$ cat config.mk
export PLATFORM = ihp-sg13g2
export DESIGN_NAME = register_file_mp_flat
export DESIGN_NICKNAME = d
export VERILOG_FILES = /design/src/rtl/register_file_mp_if.sv /design/src/rtl/register_file_mp.sv /design/src/flat_wrapper.sv
export SDC_FILE = /design/constraint.sdc
export NUM_CORES = 1
export LEC_CHECK = 0
export BUFFER_PORTS_ARGS = -buffer_cell sg13g2_buf_2
export CORE_ASPECT_RATIO = 1.1
export CORE_MARGIN = 24
export CORE_UTILIZATION = 40
export CTS_BUF_LIST = sg13g2_buf_8
export DETAILED_ROUTE_END_ITERATION = 16
export PLACE_DENSITY = 0.7
export SETUP_SLACK_MARGIN = 0.3
export SLEW_MARGIN = 20
export SYNTH_ARGS = -nofsm -noshare
export SYNTH_HDL_FRONTEND = slang
export SYNTH_SLANG_ARGS = --single-unit
export TNS_END_PERCENT = 5
$ cat constraint.sdc
create_clock -name CLKb -period 2.44 [get_ports CLKb]
set_input_delay 0.244 -clock CLKb [delete_from_list [all_inputs] [get_ports CLKb]]
set_output_delay 0.244 -clock CLKb [all_outputs]
set_load 0.005 [all_outputs]
$ cat src/rtl/register_file_mp_if.sv
// Write/read port bundle of the multi-port register file.
// The master drives the write and read requests, and the slave returns the registered read data and flags.
interface register_file_mp_if #(
    parameter int unsigned WIDTH = 10,
    parameter int unsigned AW    = 3
);
    logic [WIDTH-1:0] D;
    logic             ENW;
    logic [1:0]       WOP;
    logic [AW-1:0]    WRA;
    logic             ENR0;
    logic [AW-1:0]    RDA0;
    logic             ENR1;
    logic [AW-1:0]    RDA1;
    logic             CLR;
    logic [WIDTH-1:0] Q0;
    logic [WIDTH-1:0] Q1;
    logic             V0;
    logic             V1;
    logic             OVF;

    modport master (
        output D, ENW, WOP, WRA, ENR0, RDA0, ENR1, RDA1, CLR,
        input  Q0, Q1, V0, V1, OVF
    );

    modport slave (
        input  D, ENW, WOP, WRA, ENR0, RDA0, ENR1, RDA1, CLR,
        output Q0, Q1, V0, V1, OVF
    );
endinterface

$ cat src/rtl/register_file_mp.sv
// Register file with one write port (load/accumulate/set/clear ops) and two read ports.
// The read ports are registered and enable-gated, with a write-through bypass. All state changes on the falling CLKb edge.
module register_file_mp #(
    parameter int unsigned WIDTH    = 10,
    parameter int unsigned DEPTH    = 8,
    parameter bit          ZERO_REG = 1'b0
) (
    input logic               CLKb,
    input logic               RSTb,
    register_file_mp_if.slave bus
);
    localparam int unsigned AW    = (DEPTH > 1) ? $clog2(DEPTH) : 1;
    localparam int unsigned SLOTS = 1 << AW;

    logic [WIDTH-1:0] regs     [SLOTS];
    logic [WIDTH-1:0] regs_nxt [SLOTS];
    logic [SLOTS-1:0] flags;
    logic [SLOTS-1:0] flags_nxt;
    logic             ovf;
    logic             ovf_nxt;
    logic [WIDTH-1:0] q0, q1, q0_nxt, q1_nxt;
    logic             v0, v1, v0_nxt, v1_nxt;
    logic [WIDTH:0]   sum_c;
    logic [WIDTH-1:0] wval_c;
    logic             wr_ok_c;

    function automatic logic in_range(input logic [AW-1:0] a);
        return (AW+1)'(a) < (AW+1)'(DEPTH);
    endfunction

    // Write-op result and the state after this edge's write/clear
    always_comb begin
        regs_nxt  = regs;
        flags_nxt = flags;
        ovf_nxt   = ovf;
        sum_c     = {1'b0, regs[bus.WRA]} + {1'b0, bus.D};
        wval_c    = bus.D;
        wr_ok_c   = bus.ENW && in_range(bus.WRA) && !(ZERO_REG && bus.WRA == '0);
        unique case (bus.WOP)
            2'b00:   wval_c = bus.D;
            2'b01:   wval_c = sum_c[WIDTH-1:0];
            2'b10:   wval_c = regs[bus.WRA] | bus.D;
            default: wval_c = regs[bus.WRA] & ~bus.D;
        endcase
        if (bus.CLR) begin
            for (int i = 0; i < int'(SLOTS); i++) regs_nxt[i] = '0;
            flags_nxt = '0;
            ovf_nxt   = 1'b0;
        end else if (wr_ok_c) begin
            regs_nxt[bus.WRA]  = wval_c;
            flags_nxt[bus.WRA] = 1'b1;
            ovf_nxt            = (bus.WOP == 2'b01) ? sum_c[WIDTH] : 1'b0;
        end
    end

    // Read ports look at post-write state, which gives the bypass for free
    always_comb begin
        q0_nxt = '0;
        v0_nxt = 1'b0;
        q1_nxt = '0;
        v1_nxt = 1'b0;
        if (in_range(bus.RDA0)) begin
            if (ZERO_REG && bus.RDA0 == '0) begin
                v0_nxt = 1'b1;
            end else begin
                q0_nxt = regs_nxt[bus.RDA0];
                v0_nxt = flags_nxt[bus.RDA0];
            end
        end
        if (in_range(bus.RDA1)) begin
            if (ZERO_REG && bus.RDA1 == '0) begin
                v1_nxt = 1'b1;
            end else begin
                q1_nxt = regs_nxt[bus.RDA1];
                v1_nxt = flags_nxt[bus.RDA1];
            end
        end
    end

    always_ff @(negedge CLKb or negedge RSTb) begin
        if (!RSTb) begin
            for (int i = 0; i < int'(SLOTS); i++) regs[i] <= '0;
            flags <= '0;
            ovf   <= 1'b0;
            q0    <= '0;
            q1    <= '0;
            v0    <= 1'b0;
            v1    <= 1'b0;
        end else begin
            regs  <= regs_nxt;
            flags <= flags_nxt;
            ovf   <= ovf_nxt;
            if (bus.ENR0) begin
                q0 <= q0_nxt;
                v0 <= v0_nxt;
            end
            if (bus.ENR1) begin
                q1 <= q1_nxt;
                v1 <= v1_nxt;
            end
        end
    end

    assign bus.Q0  = q0;
    assign bus.Q1  = q1;
    assign bus.V0  = v0;
    assign bus.V1  = v1;
    assign bus.OVF = ovf;
endmodule

$ cat src/flat_wrapper.sv
// flat-port wrapper written by rule: the top's interface ports become plain ports
module register_file_mp_flat 
#(
    parameter int unsigned WIDTH    = 10,
    parameter int unsigned DEPTH    = 8,
    parameter bit          ZERO_REG = 1'b0
)
  (CLKb, RSTb, bus_D, bus_ENW, bus_WOP, bus_WRA, bus_ENR0, bus_RDA0, bus_ENR1, bus_RDA1, bus_CLR, bus_Q0, bus_Q1, bus_V0, bus_V1, bus_OVF);
  register_file_mp_if #(.WIDTH(WIDTH), .AW(3)) bus_i ();
  input logic CLKb;
  input logic RSTb;
  input wire logic [$bits(bus_i.D)-1:0] bus_D;
  input wire logic [$bits(bus_i.ENW)-1:0] bus_ENW;
  input wire logic [$bits(bus_i.WOP)-1:0] bus_WOP;
  input wire logic [$bits(bus_i.WRA)-1:0] bus_WRA;
  input wire logic [$bits(bus_i.ENR0)-1:0] bus_ENR0;
  input wire logic [$bits(bus_i.RDA0)-1:0] bus_RDA0;
  input wire logic [$bits(bus_i.ENR1)-1:0] bus_ENR1;
  input wire logic [$bits(bus_i.RDA1)-1:0] bus_RDA1;
  input wire logic [$bits(bus_i.CLR)-1:0] bus_CLR;
  output wire logic [$bits(bus_i.Q0)-1:0] bus_Q0;
  output wire logic [$bits(bus_i.Q1)-1:0] bus_Q1;
  output wire logic [$bits(bus_i.V0)-1:0] bus_V0;
  output wire logic [$bits(bus_i.V1)-1:0] bus_V1;
  output wire logic [$bits(bus_i.OVF)-1:0] bus_OVF;
  assign bus_i.D = bus_D;
  assign bus_i.ENW = bus_ENW;
  assign bus_i.WOP = bus_WOP;
  assign bus_i.WRA = bus_WRA;
  assign bus_i.ENR0 = bus_ENR0;
  assign bus_i.RDA0 = bus_RDA0;
  assign bus_i.ENR1 = bus_ENR1;
  assign bus_i.RDA1 = bus_RDA1;
  assign bus_i.CLR = bus_CLR;
  assign bus_Q0 = bus_i.Q0;
  assign bus_Q1 = bus_i.Q1;
  assign bus_V0 = bus_i.V0;
  assign bus_V1 = bus_i.V1;
  assign bus_OVF = bus_i.OVF;
  register_file_mp #(.WIDTH(WIDTH), .DEPTH(DEPTH), .ZERO_REG(ZERO_REG)) u_core (.CLKb(CLKb), .RSTb(RSTb), .bus(bus_i));
endmodule
==> results of run 1 <==
## worst max-delay path, stage by stage
cell and delay [ns]:
buf_16 0.05, buf_2 0.09, mux2_1 0.16, mux4_1 0.21, nand2_2 0.05, o21ai_1 0.09
a221oi_1 0.16, buf_2 0.14, buf_2 0.10, a21oi_2 0.08, o21ai_1 0.12, a221oi_1 0.12
buf_4 0.12, buf_2 0.09, o21ai_1 0.11, nand3_1 0.11, mux4_1 0.21, mux2_1 0.12
a21o_1 0.10
## area by class of cell
cell class / count / area (um^2)
repair buffers: 416 / 4370
clock buffers: 17 / 401
flip-flops and latches: 111 / 5440
inverters: 38 / 209
clock inverters: 112 / 610
fillers: 2122 / 17200
multi-input cells: 762 / 8940
## registers in the layout (all words and copies together), names as in the netlist
signal          flops
u_core.bus.V1       1
u_core.flags        8
u_core.bus.Q1      10
u_core.bus.V0       1
u_core.bus.OVF      1
u_core.regs        80
u_core.bus.Q0      10
## per-stage QoR
step                utilization [%]  cell area [um^2]
floorplan                         -             15100
global placement               48.7             18100
detailed placement             48.7             18100
CTS                            53.4             19800
global route                   53.8             20000
finish                         53.8             20000
## power by group through the flow
stage / sequential, mW / clock (mW) / combinational, mW
floorplan: 2.57 / 0.196 / 0.385
global placement: 2.58 / 0.196 / 0.655
detailed placement: 2.58 / 0.196 / 0.665
CTS: 2.56 / 1.38 / 0.717
global route: 2.56 / 1.55 / 0.785
finish: 2.56 / 1.39 / 0.731
## worst min-delay path by stage
stage / cells past startpoint / from / endpoint
6_report: 2 / u_core.bus.Q0[3] / u_core.bus.Q0[3]
4_1_cts: 2 / u_core.bus.Q0[9] / u_core.bus.Q0[9]
3_5_place_dp: 2 / u_core.bus.Q0[0] / u_core.bus.Q0[0]
3_3_place_gp: 2 / u_core.bus.V1 / u_core.bus.V1
5_1_grt: 2 / u_core.bus.Q0[1] / u_core.bus.Q0[1]
2_1_floorplan: 2 / u_core.bus.Q1[9] / u_core.bus.Q1[9]
## cells in the mapped netlist (8+ instances only)
library cell and count:
buf_1 80, inv_1 39, a221oi_1 13, and2_1 66, mux2_1 49, nand2_1 127
nand2b_1 24, buf_2 8, a22oi_1 14, dfrbpq_1 111, o21ai_1 104, nor2_1 97
nor2b_1 17, nor3_1 12, nand3_1 45, and3_1 8, mux4_1 46, or2_1 12
a21oi_1 92
## layer usage
metal	part of all wire [%]	vias up	global-route usage (%)
Metal3	38	460	12.7
Metal2	53	4266	25.1
Metal5	0.28	-	0
Metal4	8.7	10	1.00
Metal1	-	4545	-
## kinds of logic (layout without fill, tap and decap cells)
logic type,count (synthesis),count (layout),synth area share [%]
flip-flops,111,111,35.9
AO/OA/AOI/OAI,234,234,15.0
AND/OR/NAND/NOR,431,431,23.9
multiplexers,95,95,17.5
buffers and inverters,138,583,7.51
XOR/XNOR,2,2,0.192
## repair_timing
action,4_1_cts,5_1_grt
setup endpoints to repair,111,112
pin swaps,75,24
resized for setup,109,15
setup buffers,9,6
==> impl_results.md, run 1 <==
- Overall overflow remaining after global route: 0
- Critical setup path kind: in -> reg
- Synthesized netlist cell count: 1,011
- Number of instances in the placed design: around 1,300
- Top area cells in the synthesized netlist: dfrbpq_1, mux4_1, o21ai_1
- Routed wire length: about 41 mm
- Reg-to-reg critical path endpoint: u_core.bus.Q1[6]
- Tap cells: 0
- Flip-flop cell with the highest count after synthesis: dfrbpq_1
- Synthesized cell area: about 15,000 um^2
- Switching Fraction: 23.9%
- Average detailed-routed wire length per instance: 28.3 um
- Max Transition Viols Final: 0
- Post-Synthesis Net Count: between 1,000 and 1,500
- Worst voltage drop across the vdd grid: about 8.7 mV
- Worst reg2reg path startpoint: u_core.regs[11]
- Total internal power: about 3.6 mW
- CTS tree: built
- Number of endpoints failing setup at the final stage: around 100
- Final net count: between 1,000 and 1,500
- Max_cap viols: 0
- Buffers on Ports: 49
- Post-synth top area share: 35.9%
- Worst slew margin: around nine tenths
- Status: finished with violations
- CTS Buffer Depth: 2
- TritonCTS sink count: between 100 and 150
- Final standard cell count with taps included and fillers excluded: 1,456
- Library cell used as clock root buffer: buf_8
- Clock insertion delay at the later pin of the skew report: around 0.28 ns
- Power spent charging and discharging nets: about 1.1 mW
- Via count of the first global-routing pass: between 8,000 and 9,000
- Hold buffer count at cts: 0
- Most common cell after layout, fill and taps aside: buf_1
- Wire length of the first global-routing pass: ~62 mm
- Initial antenna violation count: 0
- Signed area change from the synthesized netlist to the final layout: 32.0%
- Post-detailed-route via-to-cell ratio: 6.37
- Per-instance average area after synthesis: around 15 um^2
- Initial standard-cell utilization of the core: a little over 40%
- Worst hold slack across all endpoints: roughly 0.29 ns
- Worst setup slack for register-to-register paths: 0.04 ns
- Overall power of the completed layout: ~4.7 mW
- Register bit count reported by yosys: 111
- Sum of Metal3 wire segment lengths after detailed routing: 15.8 mm
- Worst-margin pin slew: roughly 0.27 ns
- Type of the worst min-delay path: reg -> reg
- Pins over their fanout limit: 1
- Final HPWL DP: 31.2 mm
- Iter 0 DRT Violations: 688
- Type of destination of the critical path: flop
- Violations in the final reports: fanout limit, setup timing
- Share of total power in the clock network: 29.7%
- Metal2 WL: 21.8 mm
- Commonest non-fill, non-tap cells in the layout: buf_1, inv_1, dfrbpq_1
- Crit path required time: ~1.4 ns
- Top fanout value on the critical path: 6
- Overall via count from detail_route: ~9,300
- Routed length on Metal4: approximately 3.6 mm
- DIE WIDTH: 233 um
- Final-report hold violation count: 0
- Post-Place Setup Slack: -1.36 ns
- Cell taking the most area after synthesis: dfrbpq_1
- ANT nets after route: 0
- Data arrival, critical path: roughly 2.5 ns
- Number of top-level pins: 50
- Number of cells on the worst reg-to-reg path: 17
- Num CTS Buffers: 17
- End point of the critical path: u_core.bus.Q1[6]
- GRT Resource Usage Total: approximately a tenth
- Synthesis Warnings: 1
- Weighted congestion at the end of routability-driven global placement: 0.497
- Row count: 53
- Post-route worst setup slack: -1.10 ns
- Timing startpoint of the critical path: bus_WRA[0]
- Count of unique library cells instantiated by Yosys: 34
- Setup TNS after final layout: -66.17 ns
- Kind of start point of the critical path: input pin
- Core region area: 37,100 um^2
- Die Ht: between 200 and 300 um
- Combinational cell fraction of total power: 15.6%
- Power per cell area: ~230 nW/um^2
- Share of layout cells above drive strength 1: around a fifth
- Number of detailed-routing iterations run before antenna repair: 4
- Sequential share of power: a little over half
- Sequential-to-total area share from yosys stat: a little over a third
- Static leakage: about 1200 nW
- Unrepaired setup endpoints after global routing: true
- CTS clk-pin slew, worst paths: roughly 0.03 ns
- Worst-case clock skew: ~0.027 ns
- Largest net degree at the start of global routing: 17
- DIE AREA: 58,800 um^2
- DRC violation count after routing: 0
- Deepest level of the CTS H-tree: 4
- Final antenna diode count: 0
No activity file was read; power rests on OpenSTA's default activity.
==> run 2: changes to the inputs <==
--- a/config.mk
+++ b/config.mk
@@ -13,6 +13,7 @@
 export DETAILED_ROUTE_END_ITERATION = 16
 export PLACE_DENSITY = 0.7
 export SETUP_SLACK_MARGIN = 0.3
+export SKIP_CTS_REPAIR_TIMING = 1
 export SLEW_MARGIN = 20
 export SYNTH_ARGS = -nofsm -noshare
 export SYNTH_HDL_FRONTEND = slang
==> run 2 against run 1 <==
  * Cell count fell by 0.76%
  * Worst setup slack improved by 0.075 ns
  * Critical endpoint unchanged
  * Clock skew rose by 0.0016 ns
  * The flow still finishes with violations (fanout limit, setup timing)
  * Final area fell by 2.1%
==> impl_results.md, run 2 (synthesis gave the netlist of run 1 again) <==
- Status: finished with violations
- Violations in the final reports: fanout limit, setup timing
- Overall via count from detail_route: 9,135
- Commonest non-fill, non-tap cells in the layout: buf_1, inv_1, nand2_1
- Unrepaired setup endpoints after global routing: true
- Max Transition Viols Final: 0
- Final HPWL DP: between 30 and 40 mm
- Worst-case clock skew: between 0.02 and 0.03 ns
- Worst hold path depth: 2
- Worst slew margin: about 90%
- Type of the worst min-delay path: reg -> reg
- Average detailed-routed wire length per instance: 28.1 um
- Wire length of the first global-routing pass: approximately 61 mm
- Max_cap viols: 0
- Signed area change from the synthesized netlist to the final layout: 29.1%
- CTS Buffer Depth: 2
- Final core utilization: a little over half
- Worst voltage drop across the vdd grid: around 7.0 mV
- ANT nets after route: 0
- Initial antenna violation count: 0
- Static leakage: ~1200 nW
- Deepest level of the CTS H-tree: 4
- Final-report hold violation count: 0
- Worst hold slack across all endpoints: 0.294 ns
- Core region area: between 30,000 and 40,000 um^2
- Power per cell area: around 240 nW/um^2
- Library cell used as clock root buffer: buf_8
- Post-route worst setup slack: -1.02 ns
- Largest net degree at the start of global routing: 17
- Routed length on Metal4: 3.32 mm
- Max FFs per register: 80
- Initial standard-cell utilization of the core: between 40% and 50%
- Overall power of the completed layout: around 4.7 mW
- Final antenna diode count: 0
- Number of detailed-routing iterations run before antenna repair: 5
- Number of cells on the worst reg-to-reg path: 15
- Post-detailed-placement cell area: around 18,000 um^2
- Metal2 WL: around 21 mm
- Type of destination of the critical path: flop
- CTS tree: built
- Buffers on Ports: around 50
- Overall overflow remaining after global route: 0
- Kind of start point of the critical path: input pin
- DIE WIDTH: 233 um
- Sum of Metal3 wire segment lengths after detailed routing: about 16 mm
- Weighted congestion at the end of routability-driven global placement: approximately 0.50
- Pins over their fanout limit: 1
- Critical setup path kind: in -> reg
- Final net count: ~1,500
- GRT Resource Usage Total: under 10%
- Iter 0 DRT Violations: ~680
- DRC violation count after routing: 0
- Row count: 53
- Die Ht: about 250 um
- Number of endpoints failing setup at the final stage: around 110
- Top fanout value on the critical path: 8
- Largest register by flop count: u_core.regs
- Most common cell after layout, fill and taps aside: buf_1
- Post-detailed-route via-to-cell ratio: between 6 and 7
- Num CTS Buffers: 17
- Clock insertion delay at the later pin of the skew report: 0.28 ns
- Number of top-level pins: 50
- Data arrival, critical path: ~2.4 ns
- Post-route design area: between 15,000 and 20,000 um^2
- CTS clk-pin slew, worst paths: roughly 0.030 ns
- Worst-margin pin slew: 0.260 ns
- DIE AREA: a little under 60,000 um^2
- TritonCTS sink count: around 110
- Via count of the first global-routing pass: 8,591
- Routed wire length: a little over 40 mm
- Share of layout cells above drive strength 1: between 15 and 20%
- Crit path required time: between 1 and 1.5 ns
- Tap cells: 0
[run 2: metrics by stage]
step                      TNS [ns]  cells  setup slack [ns]
after floorplan             -76.18   1011             -1.21
after global placement     -100.37   1313             -1.33
after detailed placement   -103.57   1313             -1.36
after CTS                   -73.57   1441             -1.09
after global routing        -76.25   1445             -1.10
final                       -66.47   1445             -1.02
[run 2: area by class of cell]
class	count	area (um^2)
fillers	2164	17600
multi-input cells	762	8840
flip-flops and latches	111	5440
repair buffers	405	4040
clock inverters	112	610
clock buffers	17	401
inverters	38	207
[run 2: layer usage]
layer,share of wire (%),up-vias,GRT usage [%]
Metal5,0.13,-,0
Metal4,8.2,7,0.610
Metal3,39,395,12.6
Metal2,53,4207,24.6
Metal1,-,4526,-
[run 2: worst max-delay path, stage by stage]
cell,delay [ns]
buf_16,0.05
buf_16,0.07
mux4_1,0.21
mux2_1,0.16
nor2_2,0.06
o21ai_1,0.09
a221oi_1,0.16
buf_2,0.17
a21o_2,0.15
nand3_1,0.12
and3_1,0.13
buf_4,0.10
o21ai_1,0.10
nand3_1,0.13
mux4_1,0.22
mux2_1,0.12
a21o_1,0.11
[run 2: power breakdown]
| part | total [mW] | internal [mW] | switching (mW) |
|---|---|---|---|
| clock | 1.39 | 0.654 | 0.738 |
| sequential | 2.56 | 2.54 | 0.0239 |
| combinational | 0.703 | 0.352 | 0.351 |
| total | 4.66 | 3.54 | 1.11 |
[run 2: path summary, 6_finish.rpt]
| kind | start | endpoint | slack, ns |
|---|---|---|---|
| setup / recovery | bus_WRA[0] | u_core.bus.Q1[6] | -1.02 |
| hold / removal | u_core.bus.Q0[3] | u_core.bus.Q0[3] | 0.29 |
| setup reg to reg | u_core.regs[11] | u_core.bus.Q1[6] | 0.11 |
| hold reg to reg | u_core.bus.Q0[3] | u_core.bus.Q0[3] | 0.29 |
| max in group asynchronous | RSTb | u_core.regs[58] | 0.55 |
| min in group asynchronous | RSTb | u_core.regs[1] | 1.48 |
==> run 3: changes to the inputs <==
--- a/config.mk
+++ b/config.mk
@@ -8,14 +8,14 @@
 export BUFFER_PORTS_ARGS = -buffer_cell sg13g2_buf_2
 export CORE_ASPECT_RATIO = 1.1
 export CORE_MARGIN = 24
-export CORE_UTILIZATION = 40
+export CORE_UTILIZATION = 35
 export CTS_BUF_LIST = sg13g2_buf_8
 export DETAILED_ROUTE_END_ITERATION = 16
-export PLACE_DENSITY = 0.7
+export PLACE_DENSITY_LB_ADDON = 0.15
 export SETUP_SLACK_MARGIN = 0.3
 export SKIP_CTS_REPAIR_TIMING = 1
 export SLEW_MARGIN = 20
 export SYNTH_ARGS = -nofsm -noshare
 export SYNTH_HDL_FRONTEND = slang
 export SYNTH_SLANG_ARGS = --single-unit
-export TNS_END_PERCENT = 5
+export TNS_END_PERCENT = 20
==> run 3 against run 2 <==
  * The flow still finishes with violations (fanout limit, setup timing)
  * Largest power group unchanged
  * Highest routed layer is now Metal4
  * Flip-flop and latch count did not move
  * Global-route usage is 0.33 points lower
  * Wire length is 6.9% higher
  * Non-clock buffer count grew 12
  * Total power is 0.22% higher
  * Worst setup slack lost 0.15 ns
  * Register-to-register slack worse by 0.13 ns
  * Critical endpoint unchanged
  * Sequential share of layout area down 0.38 points
  * Combinational power is 4.7% higher
  * Utilization down 6.1 points
  * Via count decreased by 3.6%
  * First-iteration DRC count fell by 31%
==> impl_results.md, run 3 (synthesis gave the netlist of run 1 again) <==
- Status: finished with violations
- Violations in the final reports: fanout limit, setup timing
- Sum of Metal3 wire segment lengths after detailed routing: around 19 mm
- DRC violation count after routing: 0
- Deepest level of the CTS H-tree: 4
- Overall power of the completed layout: 4.67 mW
- Max FFs per register: 80
- Worst setup slack for register-to-register paths: -0.02 ns
- ANT nets after route: 0
- Number of detailed-routing iterations run before antenna repair: 4
- Worst-case clock skew: 0.0288 ns
- Metal2 WL: 22.9 mm
- DIE AREA: 65,500 um^2
- Reg-to-reg critical path endpoint: u_core.bus.Q1[6]
- Static leakage: between 1500 and 2000 nW
- Post-route worst setup slack: -1.17 ns
- Worst hold path depth: 2
- Largest net degree at the start of global routing: 17
- Type of destination of the critical path: flop
- Overall overflow remaining after global route: 0
- Buffers on Ports: roughly 50
- Die Ht: roughly 270 um
- Final-report hold violation count: 0
- Setup TNS after final layout: -73.56 ns
- Max_cap viols: 0
- Top fanout value on the critical path: 8
- Number of top-level pins: 50
- Library cell used as clock root buffer: buf_8
- Num CTS Buffers: 17
- Most common cell after layout, fill and taps aside: buf_1
- Final HPWL DP: 34.1 mm
- Commonest non-fill, non-tap cells in the layout: buf_1, inv_1, nand2_1
- Final-layout fill cell count: about 2,700
- CTS Buffer Depth: 2
- Start point of the worst hold path: u_core.bus.Q1[5]
- Number of instances in the placed design: ~1,300
- Number of endpoints failing setup at the final stage: 103
- Unrepaired setup endpoints after global routing: true
- Wire length of the first global-routing pass: 65.0 mm
- Hold EP: u_core.bus.Q1[5]
- Weighted congestion at the end of routability-driven global placement: 0.487
- Post-detailed-route via-to-cell ratio: slightly above 6
- Area taken by flip-flops and latches: approximately 5400 um^2
- TritonCTS sink count: 111
- DIE WIDTH: about 250 um
- Row count: 57
- Tap cells: 0
- Type of the worst min-delay path: reg -> reg
- Clock insertion delay at the later pin of the skew report: ~0.28 ns
- Worst hold slack across all endpoints: slightly below 0.3 ns
- Via count of the first global-routing pass: ~9,100
- Power per cell area: about 240 nW/um^2
- Kind of start point of the critical path: input pin
- Signed area change from the synthesized netlist to the final layout: 31.0%
- Number of cells on the worst reg-to-reg path: 17
- Initial antenna violation count: 0
- CTS clk-pin slew, worst paths: roughly 0.020 ns
- Overall via count from detail_route: 8,810
- Final net count: about 1,500
- Worst slew margin: a little under 90%
- Average detailed-routed wire length per instance: between 20 and 30 um
- Final antenna diode count: 0
- Max Transition Viols Final: 0
- Core region area: about 43,000 um^2
- GRT Resource Usage Total: between 8 and 9%
- Critical setup path kind: in -> reg
- Total area of multi-input combinational cells: approximately 8900 um^2
- Routed length on Metal4: about 1.2 mm
- Iter 0 DRT Violations: 470
- Largest register by flop count: u_core.regs
- Crit path required time: about 1.4 ns
- Share of layout cells above drive strength 1: between 10% and 20%
- CTS tree: built
- Data arrival, critical path: about 2.6 ns
- Initial standard-cell utilization of the core: a little over a third
- Worst reg2reg path startpoint: u_core.regs[1]
- Worst voltage drop across the vdd grid: 4.16 mV
- Worst-margin pin slew: about 0.29 ns
- Routed wire length: ~43 mm
- Pins over their fanout limit: 1
- Final standard cell count with taps included and fillers excluded: about 1,500
-- run 3: critical path: stages --
cell	delay [ns]
buf_16	0.05
buf_16	0.07
mux4_1	0.22
mux2_2	0.16
nor2_2	0.06
o21ai_1	0.11
a221oi_1	0.19
buf_2	0.12
buf_1	0.09
buf_8	0.09
a21oi_2	0.08
o21ai_1	0.10
a221oi_1	0.12
buf_2	0.15
o21ai_1	0.12
nand3_1	0.11
mux4_1	0.23
mux2_1	0.12
a21o_1	0.11
-- run 3: routing by layer --
metal | part of all wire, % | vias up | GRT usage, %
Metal3 | 44 | 197 | 13.9
Metal2 | 53 | 4075 | 22.0
Metal4 | 2.9 | 0 | 0
Metal1 | - | 4538 | -
Metal5 | 0 | - | 0
-- run 3: area by class of cell --
class                      instances  area share, %
clock buffer                      17           2.02
clock inverter                   112           3.08
inverter                          38           1.04
multi-input combinational        762           44.7
sequential                       111           27.5
timing repair buffer             417           21.7
-- run 3: how the worst max path moves through the flow --
stage,to,depth (start not counted),from
final,u_core.bus.Q1[6],19,bus_WRA[0]
after global routing,u_core.regs[39],19,bus_WRA[0]
after CTS,u_core.bus.Q1[9],19,bus_WRA[0]
after detailed placement,u_core.bus.Q1[9],19,bus_WRA[0]
after global placement,u_core.bus.Q1[9],19,bus_WRA[0]
after floorplan,u_core.regs[38],18,bus_WRA[0]
-- run 3: power by group --
group          internal, mW  switching, mW  total (mW)
clock                 0.653          0.714        1.37
sequential             2.54         0.0226        2.56
combinational         0.365          0.370       0.736
total                  3.56           1.11        4.67
-- run 3: metrics by stage --
step / setup slack, ns / instance area (um^2) / utilization, %
2_1_floorplan: -1.21 / 15200 / -
3_3_place_gp: -1.56 / 18200 / 42.6
3_5_place_dp: -1.56 / 18200 / 42.6
4_1_cts: -1.28 / 19200 / 45.0
5_1_grt: -1.26 / 19800 / 46.5
6_report: -1.17 / 19800 / 46.5
